==> config.mk <==
export PLATFORM = asap7
export DESIGN_NAME = decoder_arbiter_flat
export DESIGN_NICKNAME = d
export VERILOG_FILES = /design/src/rtl/decoder_arbiter_if.sv /design/src/rtl/decoder_arbiter.sv /design/src/flat_wrapper.sv
export SDC_FILE = /design/constraint.sdc
export NUM_CORES = 1
export LEC_CHECK = 0
export BUFFER_PORTS_ARGS = -buffer_cell BUFx4_ASAP7_75t_R
export CAP_MARGIN = 20
export CORE_MARGIN = 1
export CORE_UTILIZATION = 31
export CORNER = BC
export CTS_BUF_LIST = BUFx4_ASAP7_75t_R BUFx8_ASAP7_75t_R
export CTS_CLUSTER_DIAMETER = 50
export DETAILED_ROUTE_END_ITERATION = 8
export HOLD_SLACK_MARGIN = 15.0
export PLACE_DENSITY = 0.63
export SLEW_MARGIN = 5
export SYNTH_ARGS = -nofsm -noshare
export SYNTH_HDL_FRONTEND = slang
export SYNTH_SLANG_ARGS = --single-unit
==> constraint.sdc <==
# times in ps, capacitances in fF
create_clock -name clk -period 620 [get_ports clk]
set_clock_uncertainty 10 [all_clocks]
set_input_delay 0 -clock clk [delete_from_list [all_inputs] [get_ports clk]]
set_output_delay 0 -clock clk [all_outputs]
set_load 5 [all_outputs]
==> src/rtl/decoder_arbiter_if.sv <==
// Codeword request / result bus between two producers, the decode engine and one consumer.
interface decoder_arbiter_if;
   logic        req0_valid;
   logic [11:0] req0_cx;
   logic        req0_ready;
   logic        req1_valid;
   logic [11:0] req1_cx;
   logic        req1_ready;
   logic        out_valid;
   logic [6:0]  out_data;
   logic        out_id;
   logic [1:0]  out_status;
   logic        out_ready;

   // Producer/consumer side
   modport master (
      output req0_valid, req0_cx, req1_valid, req1_cx, out_ready,
      input  req0_ready, req1_ready, out_valid, out_data, out_id, out_status
   );

   // Decode engine side
   modport slave (
      input  req0_valid, req0_cx, req1_valid, req1_cx, out_ready,
      output req0_ready, req1_ready, out_valid, out_data, out_id, out_status
   );
endinterface

==> src/rtl/decoder_arbiter.sv <==
// Two-port round-robin arbiter feeding a two-stage 12-bit codeword decoder,
// with saturating corrected/uncorrectable result counters.
module decoder_arbiter #(
   parameter int unsigned CNT_W = 16
) (
   input  logic               clk,
   input  logic               rst,
   decoder_arbiter_if.slave   bus,
   input  logic               cnt_clear,
   output logic [CNT_W-1:0]   cnt_corr,
   output logic [CNT_W-1:0]   cnt_uncorr
);

   typedef enum logic [1:0] {
      ST_CLEAN   = 2'b00,
      ST_CORR    = 2'b01,
      ST_UNCORR  = 2'b10
   } status_e;

   logic              prio_q, prio_d;
   logic              s1_valid_q, s1_valid_d;
   logic [11:0]       s1_cx_q, s1_cx_d;
   logic              s1_id_q, s1_id_d;
   logic              out_valid_q, out_valid_d;
   logic [6:0]        out_data_q, out_data_d;
   logic              out_id_q, out_id_d;
   status_e           out_status_q, out_status_d;
   logic [CNT_W-1:0]  cnt_corr_q, cnt_corr_d;
   logic [CNT_W-1:0]  cnt_uncorr_q, cnt_uncorr_d;

   logic              gnt_vld, gnt_id;
   logic              s2_adv, s1_can_load, accept, out_hs;
   logic [4:0]        syn;
   logic [6:0]        flip_mask;
   logic [6:0]        dec_data;
   status_e           dec_status;

   assign s2_adv      = !out_valid_q || bus.out_ready;
   assign s1_can_load = !s1_valid_q || s2_adv;
   assign accept      = gnt_vld && s1_can_load && !rst;
   assign out_hs      = out_valid_q && bus.out_ready;

   // Round-robin grant: a lone requester always wins, contention goes to prio
   always_comb begin
      gnt_vld = bus.req0_valid || bus.req1_valid;
      if (bus.req0_valid && bus.req1_valid) gnt_id = prio_q;
      else                                  gnt_id = bus.req1_valid;
   end

   // Syndrome and correction of the stage-1 codeword
   always_comb begin
      syn[0] = ^{s1_cx_q[0], s1_cx_q[1], s1_cx_q[5], s1_cx_q[6], s1_cx_q[7]};
      syn[1] = ^{s1_cx_q[0], s1_cx_q[2], s1_cx_q[4], s1_cx_q[5], s1_cx_q[8]};
      syn[2] = ^{s1_cx_q[0], s1_cx_q[1], s1_cx_q[3], s1_cx_q[5], s1_cx_q[6], s1_cx_q[9]};
      syn[3] = ^{s1_cx_q[0], s1_cx_q[1], s1_cx_q[3], s1_cx_q[5], s1_cx_q[6], s1_cx_q[10]};
      syn[4] = ^{s1_cx_q[1], s1_cx_q[3], s1_cx_q[5], s1_cx_q[6], s1_cx_q[11]};
      flip_mask  = '0;
      dec_status = ST_UNCORR;
      case (syn)
         5'b00000: dec_status = ST_CLEAN;
         5'b01111: begin dec_status = ST_CORR; flip_mask = 7'b000_0001; end
         5'b11100: begin dec_status = ST_CORR; flip_mask = 7'b000_1000; end
         5'b11111: begin dec_status = ST_CORR; flip_mask = 7'b010_0000; end
         // check-bit flips: status corrected, data untouched
         5'b00001, 5'b00100,
         5'b01000, 5'b10000: dec_status = ST_CORR;
         default:            dec_status = ST_UNCORR;
      endcase
      dec_data = s1_cx_q[6:0] ^ flip_mask;
   end

   // Next state for arbiter pointer, both pipeline stages and counters
   always_comb begin
      prio_d       = prio_q;
      s1_valid_d   = s1_valid_q;
      s1_cx_d      = s1_cx_q;
      s1_id_d      = s1_id_q;
      out_valid_d  = out_valid_q;
      out_data_d   = out_data_q;
      out_id_d     = out_id_q;
      out_status_d = out_status_q;
      cnt_corr_d   = cnt_corr_q;
      cnt_uncorr_d = cnt_uncorr_q;

      if (accept) begin
         prio_d     = ~gnt_id;
         s1_valid_d = 1'b1;
         s1_cx_d    = gnt_id ? bus.req1_cx : bus.req0_cx;
         s1_id_d    = gnt_id;
      end else if (s2_adv) begin
         s1_valid_d = 1'b0;
      end

      if (s2_adv) begin
         out_valid_d = s1_valid_q;
         if (s1_valid_q) begin
            out_data_d   = dec_data;
            out_id_d     = s1_id_q;
            out_status_d = dec_status;
         end
      end

      if (cnt_clear) begin
         cnt_corr_d   = '0;
         cnt_uncorr_d = '0;
      end else if (out_hs) begin
         if (out_status_q == ST_CORR && cnt_corr_q != '1)
            cnt_corr_d = cnt_corr_q + CNT_W'(1);
         if (out_status_q == ST_UNCORR && cnt_uncorr_q != '1)
            cnt_uncorr_d = cnt_uncorr_q + CNT_W'(1);
      end
   end

   // State registers with synchronous reset
   always_ff @(posedge clk) begin
      if (rst) begin
         prio_q       <= 1'b0;
         s1_valid_q   <= 1'b0;
         s1_cx_q      <= '0;
         s1_id_q      <= 1'b0;
         out_valid_q  <= 1'b0;
         out_data_q   <= '0;
         out_id_q     <= 1'b0;
         out_status_q <= ST_CLEAN;
         cnt_corr_q   <= '0;
         cnt_uncorr_q <= '0;
      end else begin
         prio_q       <= prio_d;
         s1_valid_q   <= s1_valid_d;
         s1_cx_q      <= s1_cx_d;
         s1_id_q      <= s1_id_d;
         out_valid_q  <= out_valid_d;
         out_data_q   <= out_data_d;
         out_id_q     <= out_id_d;
         out_status_q <= out_status_d;
         cnt_corr_q   <= cnt_corr_d;
         cnt_uncorr_q <= cnt_uncorr_d;
      end
   end

   assign bus.req0_ready = accept && !gnt_id;
   assign bus.req1_ready = accept &&  gnt_id;
   assign bus.out_valid  = out_valid_q;
   assign bus.out_data   = out_data_q;
   assign bus.out_id     = out_id_q;
   assign bus.out_status = out_status_q;
   assign cnt_corr       = cnt_corr_q;
   assign cnt_uncorr     = cnt_uncorr_q;

endmodule

==> src/flat_wrapper.sv <==
// flat-port wrapper written by rule: the top's interface ports become plain ports
module decoder_arbiter_flat 
#(
   parameter int unsigned CNT_W = 16
)
  (clk, rst, cnt_clear, cnt_corr, cnt_uncorr, bus_req0_valid, bus_req0_cx, bus_req1_valid, bus_req1_cx, bus_out_ready, bus_req0_ready, bus_req1_ready, bus_out_valid, bus_out_data, bus_out_id, bus_out_status);
  decoder_arbiter_if bus_i ();
  input  logic clk;
  input  logic rst;
  input  logic cnt_clear;
  output logic [CNT_W-1:0] cnt_corr;
  output logic [CNT_W-1:0] cnt_uncorr;
  input wire logic [$bits(bus_i.req0_valid)-1:0] bus_req0_valid;
  input wire logic [$bits(bus_i.req0_cx)-1:0] bus_req0_cx;
  input wire logic [$bits(bus_i.req1_valid)-1:0] bus_req1_valid;
  input wire logic [$bits(bus_i.req1_cx)-1:0] bus_req1_cx;
  input wire logic [$bits(bus_i.out_ready)-1:0] bus_out_ready;
  output wire logic [$bits(bus_i.req0_ready)-1:0] bus_req0_ready;
  output wire logic [$bits(bus_i.req1_ready)-1:0] bus_req1_ready;
  output wire logic [$bits(bus_i.out_valid)-1:0] bus_out_valid;
  output wire logic [$bits(bus_i.out_data)-1:0] bus_out_data;
  output wire logic [$bits(bus_i.out_id)-1:0] bus_out_id;
  output wire logic [$bits(bus_i.out_status)-1:0] bus_out_status;
  assign bus_i.req0_valid = bus_req0_valid;
  assign bus_i.req0_cx = bus_req0_cx;
  assign bus_i.req1_valid = bus_req1_valid;
  assign bus_i.req1_cx = bus_req1_cx;
  assign bus_i.out_ready = bus_out_ready;
  assign bus_req0_ready = bus_i.req0_ready;
  assign bus_req1_ready = bus_i.req1_ready;
  assign bus_out_valid = bus_i.out_valid;
  assign bus_out_data = bus_i.out_data;
  assign bus_out_id = bus_i.out_id;
  assign bus_out_status = bus_i.out_status;
  decoder_arbiter #(.CNT_W(CNT_W)) u_core (.clk(clk), .rst(rst), .bus(bus_i), .cnt_clear(cnt_clear), .cnt_corr(cnt_corr), .cnt_uncorr(cnt_uncorr));
endmodule
==> After elaboration in Yosys (flattened, before gate mapping) <==
Cells that the tools add are included.
Widths: inputs -> output; s select.
{ "word_totals": {"reg_bits": 58, "in_bits": 30, "word_cells": 58, "out_inout_bits": 45} }
{ "op_classes": {"bitwise": 2, "n_eq_ne": 11, "muxes": 6, "addsub": 2, "reduce_logical": 27} }
{ "ops": {"columns": ["op", "count"], "rows": [
  ["$add 16x1->16 const B", 2],
  ["$ne 16x16->1 const B", 2],
  ["$pmux 6 s3", 1],
  ["$eq 5x5->1 const B", 3],
  ["$reduce_xor 5->1", 3],
  ["$mux 12", 1],
  ["$reduce_xor 6->1", 2],
  ["$eq 5x4->1 const B", 2],
  ["$logic_and 1x1->1", 8],
  ["$reduce_or 7->1", 1],
  ["$xor 7x6->7", 1],
  ["$reduce_and 2->1", 3],
  ["$eq 5x1->1 const B", 1],
  ["$eq 5x3->1 const B", 1],
  ["$logic_not 5->1", 1],
  ["$logic_not 1->1", 4],
  ["$pmux 2 s2", 1],
  ["$logic_or 1x1->1", 3],
  ["$mux 1", 3],
  ["$eq 2x1->1 const B", 1],
  ["$eq 2x2->1 const B", 1],
  ["$reduce_bool 2->1", 1],
  ["$reduce_or 2->1", 1],
  ["$not 1->1", 1]
]} }

==> Depth between registers and ports, before layout <==
Gate-level depths: netlist of run 1.
{ "depth": {"depth_word": 6, "mapped_depth": 7, "mapped_depth_nobuf": 7} }

==> Least setup slack after synthesis of run 1 <==
OpenSTA, ideal clock, no wires.
{ "synth_path": {"path_kind": "reg-to-reg", "from": "register u_core.cnt_corr_q[0], in the netlist u_core.cnt_corr[0]", "to": "register u_core.cnt_corr_q[14], in the netlist u_core.cnt_corr[14]", "path_stages_with_launch": 8, "n_path_buf": 0, "arrival_ps": 224.3, "setup_ps": 14.9, "setup_slack_ps": 370.8, "required_ps": 595.1, "period_less_slack_ps": 249.2, "path_cell_list": "DFFHQNx1 > OR4x2 > OR5x1 > OR3x1 > OR3x1 > NOR2x1 > XNOR2x1 > AND2x4"} }
{ "synth_between": {"elab_chain_len": 3, "word_cells_on_any_way": 4, "classes_between": "1 x add/sub; 1 x eq/ne; 2 x reduce/logical"} }
{ "synth_rtl": {"columns": ["item", "line_no", "rtl"], "rows": [
  ["from (decl)", "decoder_arbiter.sv:28", "logic [CNT_W-1:0] cnt_corr_q, cnt_corr_d;"],
  ["from (signal assigned)", "decoder_arbiter.sv:136", "cnt_corr_q <= cnt_corr_d;"],
  ["parallel branches: the longest is 3 deep, another holds $add 16x1->16", null, null]
]} }
Several ways; the timed one is not identified.
A chain may end at the register's enable or synchronous reset.

==> Final worst setup path of run 1 <==
Same ends and word-level chain as after synthesis.

==> metrics.cfg, run 1 <==
[pwr]
clkPwrFrac_pct=30.1
internal_power_w=0.000262
swShare_pct=28.8
power_frac_seq_pct=42.2
ir_drop_mv=1.36
leakagePower_nw=39.0
p_comb_share_pct=27.7
pwr_density_cell_nw_per_um2=6110
switching_power_w=0.000106

[route]
drc=0
ant_nets=0
firstDrtPassIters=4
drt_iter0_drc=69
post_drt_wl_per_cell_um=1.45
route.m4.wl_um=89
dr_wl_m3_um=378
wl_um=848
vias=3385
drt-vias-per-instance=5.78
drt-m2-wl_um=362

[sta]
rsz0062_at_grt=no
worst-slew-pin-transition_ps=159
hold_viol=0
fin_crit_sh_pct=41.2
tns_ps=0
fmax_mhz=3910
slew_viol_final=0
min_period_ps=256
final-setup-viol-count=0
slew_headroom_pct=50.4

[logic_synthesis]
synth_nets=385
ys_top_cells_by_count=DFFHQNx1, INVx1, NAND2x1, OA211x2, XNOR2x2
yosysMostFrequentCell=DFFHQNx1
postSynthCellCount=355
synth_async_sr_flop_share_pct=0
yosys_warnings=1
synth_top_area_share_pct=38.0
syn_area_um2=44.5
ys_top_cells_by_area=DFFHQNx1, XNOR2x2, NAND2x1
ys_types=31
synth_top_area_cell=DFFHQNx1
synth_ff_type=DFFHQNx1
seq_area_frac_synth_pct=38.0
ys_seq_elements=58
syn_avg_cell_area_um2=0.125

[cts]
cts_buffers=9
cts_resized=0
clk_pin_slew_ps=16
cts_tree=done
cts_root_buffer=BUFx4
htree_levels=3
cts_setup_buffers=0
hold_buffers=67
clock_latency_ps=47
cts_num_sinks=58
clockBufferDepth=2

[finish]
register_area_um2=16.9
fin_util_pct=42.5
area_growth_pct=35.2
finalNetCount=523
multi_input_area_um2=24.4
antenna_cells=0
fill_cells=688
drive_gt1_share_pct=50.6

[floorplanning]
dieArea_um2=196
coreArea_um2=142
fp-row-count=44
die_y_um=14.0
io_pins=75
die-width_um=14.0
initial_core_util_pct=31.4

[grt]
grt_pass1_wl_mm=1.43
grtUsageTotal_pct=5.56
gr-total-overflow=0
grt_max_degree=33
grt_pass1_vias=3319

[place]
portBuffers=74
place_congestion=0.535
dp_hpwl_um=638

[setup_path]
worstSetupPathType=flop to flop
critPathMaxFanout=5
endpoint_kind=flop
cp.arrival_ps=285
start_kind=flop
crit_required_ps=649
r2r_slack_ps=364

[run_status]
status=finished, final reports clean

[job]
drv_cap=0

[hold_path]
hold_path_class=primary input to flop

-- per-layer routing --
layer | share of wire (%) | global-route usage [%] | vias up
M7 | 0 | 0 | -
M2 | 43 | 11.7 | 1747
M3 | 45 | 10.7 | 162
M6 | 0 | 0 | 0
M4 | 10 | 3.45 | 29
M1 | - | - | 1447
M5 | 2.1 | 1.36 | 0
-- power by group through the flow --
stage	logic, W	clock network, W	registers, W
2_1_floorplan	0.0000749	0	0.000158
3_3_place_gp	0.0000898	0	0.000160
3_5_place_dp	0.0000904	0	0.000160
4_1_cts	0.000102	0.000112	0.000155
5_1_grt	0.000106	0.000116	0.000155
6_report	0.000102	0.000111	0.000155
-- final cells by class --
| type | count | share of cell area, % |
|---|---|---|
| Timing Repair Buffer | 141 | 20.7 |
| Sequential cell | 58 | 28.1 |
| Clock buffer | 12 | 2.28 |
| Tap cell | 88 | 4.26 |
| Multi-Input combinational cell | 232 | 40.5 |
| Inverter | 51 | 3.71 |
| Clock inverter | 4 | 0.509 |
-- critical path, cell delays in order (launching register included) --
cell	delay, ps
DFFHQNx1	48
OR4x2	40
OR5x1	41
OR3x1	33
OR3x1	30
NOR2x1	13
XNOR2x1	17
AND2x4	16
-- metrics by stage --
stage	total power, W	hold WS, ps	instances	worst slack [ps]	cell area (µm²)
floorplan	0.000233	-6.97	355	371	44.5
global placement	0.000250	8.09	503	365	53.6
detailed placement	0.000250	8.27	503	361	53.6
CTS	0.000369	15.0	586	366	60.2
global route	0.000378	15.8	586	357	60.2
finish	0.000368	12.5	586	364	60.2
-- logic make-up after synthesis --
| kind of cell | synth area share (%) |
|---|---|
| AOI/OAI and AO/OA | 16.1 |
| DFF | 38.0 |
| and+or+nand+nor | 29.5 |
| buffers and inverters | 7.30 |
| xor gates and xnor gates | 9.07 |
-- final timing paths --
check | from | to | cells after the start
setup / recovery | u_core.cnt_corr[0]$_SDFFE_PP0P_ | u_core.cnt_corr[14]$_SDFFE_PP0P_ | 7
setup reg to reg | u_core.cnt_corr[0]$_SDFFE_PP0P_ | u_core.cnt_corr[14]$_SDFFE_PP0P_ | 7
hold / removal | cnt_clear | u_core.cnt_uncorr[14]$_SDFFE_PP0P_ | 3
hold reg to reg | u_core.cnt_corr[5]$_SDFFE_PP0P_ | u_core.cnt_corr[5]$_SDFFE_PP0P_ | 2
-- flip-flops by register name, summed over array words and instances (netlist names) --
name                   cells
u_core.bus.out_valid       1
u_core.s1_id_q             1
u_core.prio_q              1
u_core.bus.out_id          1
u_core.s1_cx_q            12
u_core.bus.out_status      2
u_core.bus.out_data        7
u_core.s1_valid_q          1
u_core.cnt_uncorr         16
u_core.cnt_corr           16
-- cells in the final DEF (no fill, tap or decap), types with 12 or more instances in the layout --
master	n
NAND2x1	39
BUFx4	84
XNOR2x2	22
OA211x2	24
INVx1	51
AO21x1	17
DFFHQNx1	58
NOR2x1	14
BUFx2	67
AND2x2	21
AND3x1	21
OR2x2	12
Power figures use the tool's default switching activity.
==> run 2: changes to the inputs <==
PLACE_DENSITY = 0.65   (was 0.63)
clock period = 235 ps   (was 620 ps; I/O delays follow)
==> metrics.cfg, run 2 (synthesized netlist as in run 1, its figures left out) <==
[job]
drv_cap=0  ; unchanged

[setup_path]
cp.arrival_ps=264  ; -22 ps
start_kind=flop
cp_common_cell=XNOR2x2
crit_required_ps=268  ; -381 ps
slowest_stage=DFFHQNx1
slowest_delay_ps=44  ; -5 ps
critPathMaxFanout=5  ; unchanged
crit_path_cell_trace=XNOR2x1 -> XNOR2x2 -> XNOR2x2 -> OR3x2 -> AOI211x1 -> XNOR2x2 -> OA211x2
worstSetupPathType=flop to flop
endpoint_kind=flop

[sta]
final-setup-viol-count=0  ; unchanged
finalWorstSetupSlack_ps=4.71  ; -360 ps
min_period_ps=230  ; -25.5 ps
fin_crit_sh_pct=98.0  ; +57 points
slew_viol_final=0  ; unchanged
tns_ps=0  ; unchanged
rsz0062_at_grt=yes
fmax_mhz=4340  ; +11%
hold_viol=0  ; unchanged
slew_headroom_pct=75.6  ; +25 points
worst-slew-pin-transition_ps=78.0  ; -80.7 ps

[cts]
cts_root_buffer=BUFx4
htree_levels=3  ; unchanged
clock_latency_ps=45  ; about the same
cts_tree=done
clockBufferDepth=2  ; unchanged
clk_pin_slew_ps=15  ; about the same
cts_buffers=9  ; unchanged
cts_resized=0  ; unchanged
cts_num_sinks=58  ; unchanged

[place]
place_congestion=0.539  ; +0.71%
dp_hpwl_um=699  ; +9.6%
postPlaceCellArea_um2=57.3  ; +6.8%
portBuffers=74  ; unchanged
pre_cts_ws_ps=0.615  ; -361 ps

[pwr]
ir_drop_mv=4.09  ; +200%
leakagePower_nw=44.7  ; +15%
clkPwrFrac_pct=29.2  ; -0.9 points
internal_power_w=0.000713  ; +170%
swShare_pct=28.5  ; -0.32 points
p_comb_share_pct=30.1  ; +2.4 points
switching_power_w=0.000283  ; +170%
power_frac_seq_pct=40.7  ; -1.5 points
pwr_density_cell_nw_per_um2=15500  ; +150%
power_w=0.000996  ; +170%

[route]
drt-m2-wl_um=366  ; +1.1%
route.m4.wl_um=90  ; +1.1%
wl_um=897  ; +5.8%
drt_iter0_drc=61  ; -12%
ant_nets=0  ; unchanged
firstDrtPassIters=3  ; -1
drt-vias-per-instance=5.64  ; -2.3%
post_drt_wl_per_cell_um=1.42  ; -1.9%
dr_wl_m3_um=423  ; +12%
vias=3566  ; +5.3%
drc=0  ; unchanged

[finish]
antenna_cells=0  ; unchanged
fin_area_um2=64.3  ; +6.9%
finalNetCount=569  ; +8.8%
fill_cells=677  ; -1.6%
drive_gt1_share_pct=55.3  ; +4.7 points
area_growth_pct=44.4
most-common-layout-cells=BUFx4, BUFx2, DFFHQNx1
layout_commonest_cell=BUFx4

[floorplanning]
fp-row-count=44  ; unchanged
die-width_um=14.0  ; unchanged
coreArea_um2=142  ; unchanged
io_pins=75  ; unchanged
dieArea_um2=196  ; unchanged
initial_core_util_pct=31.4  ; unchanged
die_y_um=14.0  ; unchanged

[grt]
grt_pass1_vias=3472  ; +4.6%
grtUsageTotal_pct=5.90  ; +0.34 points
grt_max_degree=23  ; -30%
gr-total-overflow=0  ; unchanged
grt_pass1_wl_mm=1.51  ; +5.7%

[run_status]
status=finished, final reports clean

[hold_path]
hold_path_class=primary input to flop

==> run 2: cell count changes in the layout (fill, tap and decap cells not counted), sizes merged <==
cell / previous run / this run
BUF: 153 / 199
==> run 2: critical path, delay by kind of cell (launching register included) <==
kind	cells	cell delay (ps)
xor gates and xnor gates	4	106
and+or+nand+nor	1	32
AOI/OAI and AO/OA	2	35
DFF	1	44
==> run 2: repair_timing <==
action | 4_1_cts | 5_1_grt
endpoints found under the hold margin | 51 | 0
setup buffers | 0 | 2
setup endpoints to repair | 0 | 4
hold buffers | 71 | 0
==> run 2: power groups by stage <==
stage          registers, W  logic, W  clock network [W]
2_1_floorplan      0.000419  0.000198                  0
3_3_place_gp       0.000418  0.000264                  0
3_5_place_dp       0.000419  0.000265                  0
4_1_cts            0.000406  0.000297           0.000295
5_1_grt            0.000407  0.000313           0.000305
6_report           0.000406  0.000299           0.000291
==> run 2: final timing paths <==
path / startpoint / to / cells past startpoint / slack, ps
worst min-delay path: bus_req0_valid / u_core.s1_valid_q$_SDFFE_PP0P_ / 7 / 17
worst min register to register: u_core.cnt_uncorr[9]$_SDFFE_PP0P_ / u_core.cnt_uncorr[9]$_SDFFE_PP0P_ / 2 / 39
worst max register to register: u_core.s1_cx_q[1]$_SDFFE_PP0P_ / u_core.bus.out_data[5]$_SDFFE_PP0P_ / 7 / 5
worst max-delay path: u_core.s1_cx_q[1]$_SDFFE_PP0P_ / u_core.bus.out_data[5]$_SDFFE_PP0P_ / 7 / 5
==> run 2: metrics by stage <==
stage / std cells / util (%) / hold WS, ps
finish: 632 / 45.4 / 17.4
global route: 632 / 45.4 / 16.8
CTS: 630 / 45.2 / 16.5
detailed placement: 543 / 40.4 / 8.51
global placement: 543 / 40.4 / 8.05
floorplan: 355 / - / -6.97
==> run 2: per-layer routing <==
layer / up-vias / track usage [%] / part of all wire, %
M5: 0 / 1.47 / 1.8
M4: 29 / 3.04 / 10
M7: - / 0 / 0
M6: 0 / 0 / 0
M2: 1854 / 12.9 / 41
M1: 1541 / - / -
M3: 142 / 11.4 / 47
==> run 2: cell type report <==
| type | instances | area (µm²) | share of cell area (%) |
|---|---|---|---|
| Sequential cell | 58 | 16.9 | 26.3 |
| Timing Repair Buffer | 187 | 16.5 | 25.7 |
| Clock inverter | 4 | 0.306 | 0.476 |
| Tap cell | 88 | 2.57 | 3.99 |
| Multi-Input combinational cell | 232 | 24.4 | 37.9 |
| Inverter | 51 | 2.26 | 3.51 |
| Clock buffer | 12 | 1.37 | 2.13 |
==> run 3: changes to the inputs <==
--- a/config.mk
+++ b/config.mk
@@ -9,3 +9,2 @@
 export CAP_MARGIN = 20
-export CORE_MARGIN = 1
 export CORE_UTILIZATION = 31
==> constraint.sdc (replaced) <==
# times in ps, capacitances in fF
create_clock -name clk -period 235 [get_ports clk]
set_clock_uncertainty 10 [all_clocks]
set_input_delay 47 -clock clk [delete_from_list [all_inputs] [get_ports clk]]
set_output_delay 47 -clock clk [all_outputs]
set_load 5 [all_outputs]
==> metrics.cfg, run 3 (synthesized netlist as in run 1, its figures left out) <==
[finish]
drive_gt1_share_pct=48.8  ; -6.5 points
fin_util_pct=41.7  ; -3.7 points
fill_cells=740  ; +9.3%
area_growth_pct=32.7
finalNetCount=501  ; -12%
layout.cells.non_filler=563  ; -11%
most-common-layout-cells=BUFx4, DFFHQNx1, INVx1
antenna_cells=0  ; unchanged
layout_commonest_cell=BUFx4

[place]
dp_hpwl_um=692  ; -1.1%
pre_cts_ws_ps=-0.0645  ; -0.680 ps
dp.cells=543  ; unchanged
portBuffers=74  ; unchanged
place_congestion=0.535  ; -0.70%

[floorplanning]
dieArea_um2=196  ; unchanged
initial_core_util_pct=31.4  ; unchanged
die-width_um=14.0  ; unchanged
die_y_um=14.0  ; unchanged
io_pins=75  ; unchanged
coreArea_um2=142  ; unchanged
fp-row-count=44  ; unchanged

[sta]
slew_viol_final=0  ; unchanged
holdWs_ps=20.7  ; +3.39 ps
rsz0062_at_grt=no
worst-slew-pin-transition_ps=78.4  ; +0.427 ps
min_period_ps=230  ; -0.450 ps
fmax_mhz=4350  ; +0.20%
finalWorstSetupSlack_ps=5.16  ; +0.450 ps
slew_headroom_pct=75.5  ; -0.13 points
fin_crit_sh_pct=97.8  ; -0.19 points
hold_viol=0  ; unchanged
final-setup-viol-count=0  ; unchanged

[setup_path]
rr_worst_depth=7  ; unchanged
r2r_slack_ps=5  ; about the same
critPathTopFamily=XOR/XNOR gates
slowest_delay_ps=43  ; about the same
crit_path_cell_trace=XNOR2x1 -> XNOR2x2 -> XNOR2x2 -> OR3x2 -> AOI211x1 -> XNOR2x2 -> OA211x2
crit_required_ps=269  ; about the same
endpoint_kind=flop
cp.arrival_ps=264  ; about the same
cp.buffers_inverters=0  ; unchanged
worstSetupPathType=flop to flop
critPathMaxFanout=5  ; unchanged
slowest_stage=DFFHQNx1
r2r-start=u_core.s1_cx_q[6]$_SDFFE_PP0P_
cp_common_cell=XNOR2x2
r2r-end=u_core.bus.out_data[5]$_SDFFE_PP0P_
start_kind=flop

[pwr]
pwr_density_cell_nw_per_um2=15700  ; +1.5%
leakagePower_nw=41.5  ; -7.0%
ir_drop_mv=3.58  ; -12%

[route]
drt-vias-per-instance=5.76  ; +2.0%
drt-m2-wl_um=365  ; -0.27%
vias=3241  ; -9.1%
drc=0  ; unchanged
drt_iter0_drc=79  ; +30%
post_drt_wl_per_cell_um=1.51  ; +6.6%
route.m4.wl_um=85  ; -5.6%
dr_wl_m3_um=383  ; -9.5%
wl_um=852  ; -5.0%
firstDrtPassIters=3  ; unchanged
ant_nets=0  ; unchanged

[cts]
cts_num_sinks=58  ; unchanged
clock_latency_ps=45  ; about the same
cts_buffers=9  ; unchanged
clockBufferDepth=2  ; unchanged
cts_root_buffer=BUFx4
clk_pin_slew_ps=14  ; about the same
htree_levels=3  ; unchanged
cts_tree=done

[hold_path]
hold_path_end=u_core.prio_q$_SDFFE_PP0P_
min_delay_path_depth=3  ; -4
min_from=rst
hold_path_class=primary input to flop

[run_status]
status=finished, final reports clean

[job]
drv_cap=0  ; unchanged

[grt]
grt_pass1_vias=3216  ; -7.4%
grtUsageTotal_pct=5.66  ; -0.24 points
gr-total-overflow=0  ; unchanged
grt_pass1_wl_mm=1.44  ; -5.0%
grt_max_degree=33  ; +43%

## run 3: changes by cell type in the layout (fill, tap and decap cells not counted), sizes merged
cell and change:
BUF -68, INV -1
## run 3: how the worst max path moves through the flow
stage / slack (ps) / from / depth (start not counted) / endpoint
floorplan: -13 / u_core.cnt_corr[0]$_SDFFE_PP0P_ / 7 / u_core.cnt_corr[14]$_SDFFE_PP0P_
global placement: 3 / u_core.s1_cx_q[6]$_SDFFE_PP0P_ / 7 / u_core.bus.out_data[5]$_SDFFE_PP0P_
detailed placement: -0.06 / u_core.s1_cx_q[6]$_SDFFE_PP0P_ / 7 / u_core.bus.out_data[5]$_SDFFE_PP0P_
CTS: 0.3 / u_core.s1_valid_q$_SDFFE_PP0P_ / 4 / bus_req1_ready
global route: 0.09 / u_core.cnt_corr[3]$_SDFFE_PP0P_ / 7 / u_core.cnt_corr[14]$_SDFFE_PP0P_
finish: 5 / u_core.s1_cx_q[6]$_SDFFE_PP0P_ / 7 / u_core.bus.out_data[5]$_SDFFE_PP0P_
## run 3: worst register-to-register path: cells and delay by family (launching register included)
kind	cells	stage delay (ps)
AO/OA/AOI/OAI	2	35
AND/OR/NAND/NOR	1	32
flip-flops	1	43
XOR/XNOR	4	108
## run 3: repair_timing
action / 4_1_cts / 5_1_grt
setup buffers: 4 / 0
pin swaps: 2 / 2
resized for setup: 0 / 2
hold endpoints to repair: 2 / 0
hold buffers: 2 / 0
setup endpoints to repair: 2 / 2
cloned: 0 / 0
## run 3: power by group
part	switching (W)	total [W]	leakage, nW	internal [W]
Combinational	0.000118	0.000263	31.0	0.000145
Sequential	0.0000142	0.000407	9.47	0.000393
Clock	0.000132	0.000258	1.04	0.000126
Total	0.000264	0.000929	41.5	0.000665
## run 3: metrics by stage
step / TNS [ps] / cell area (µm²) / total power [W]
finish: 0 / 59.1 / 0.000929
global route: 0 / 59.1 / 0.000958
CTS: 0 / 59.1 / 0.000935
detailed placement: -0.0645 / 57.2 / 0.000681
global placement: 0 / 57.2 / 0.000680
floorplan: -34.9 / 44.6 / 0.000617
## run 3: layout make-up
cell class / count / area (µm²) / area share (%)
clock buffer: 12 / 1.22 / 2.07
clock inverter: 3 / 0.204 / 0.345
inverter: 51 / 2.26 / 3.82
multi-input combinational: 232 / 24.4 / 41.3
sequential: 58 / 16.9 / 28.6
tap: 88 / 2.57 / 4.34
timing repair buffer: 119 / 11.5 / 19.5
## run 3: per-layer routing
metal	part of all wire, %	track usage [%]	vias to the layer above
M1	-	-	1403
M2	43	12.7	1672
M3	45	10.4	138
M4	10	3.55	28
M5	2.0	1.13	0
M6	0	0	0
M7	0	0	-
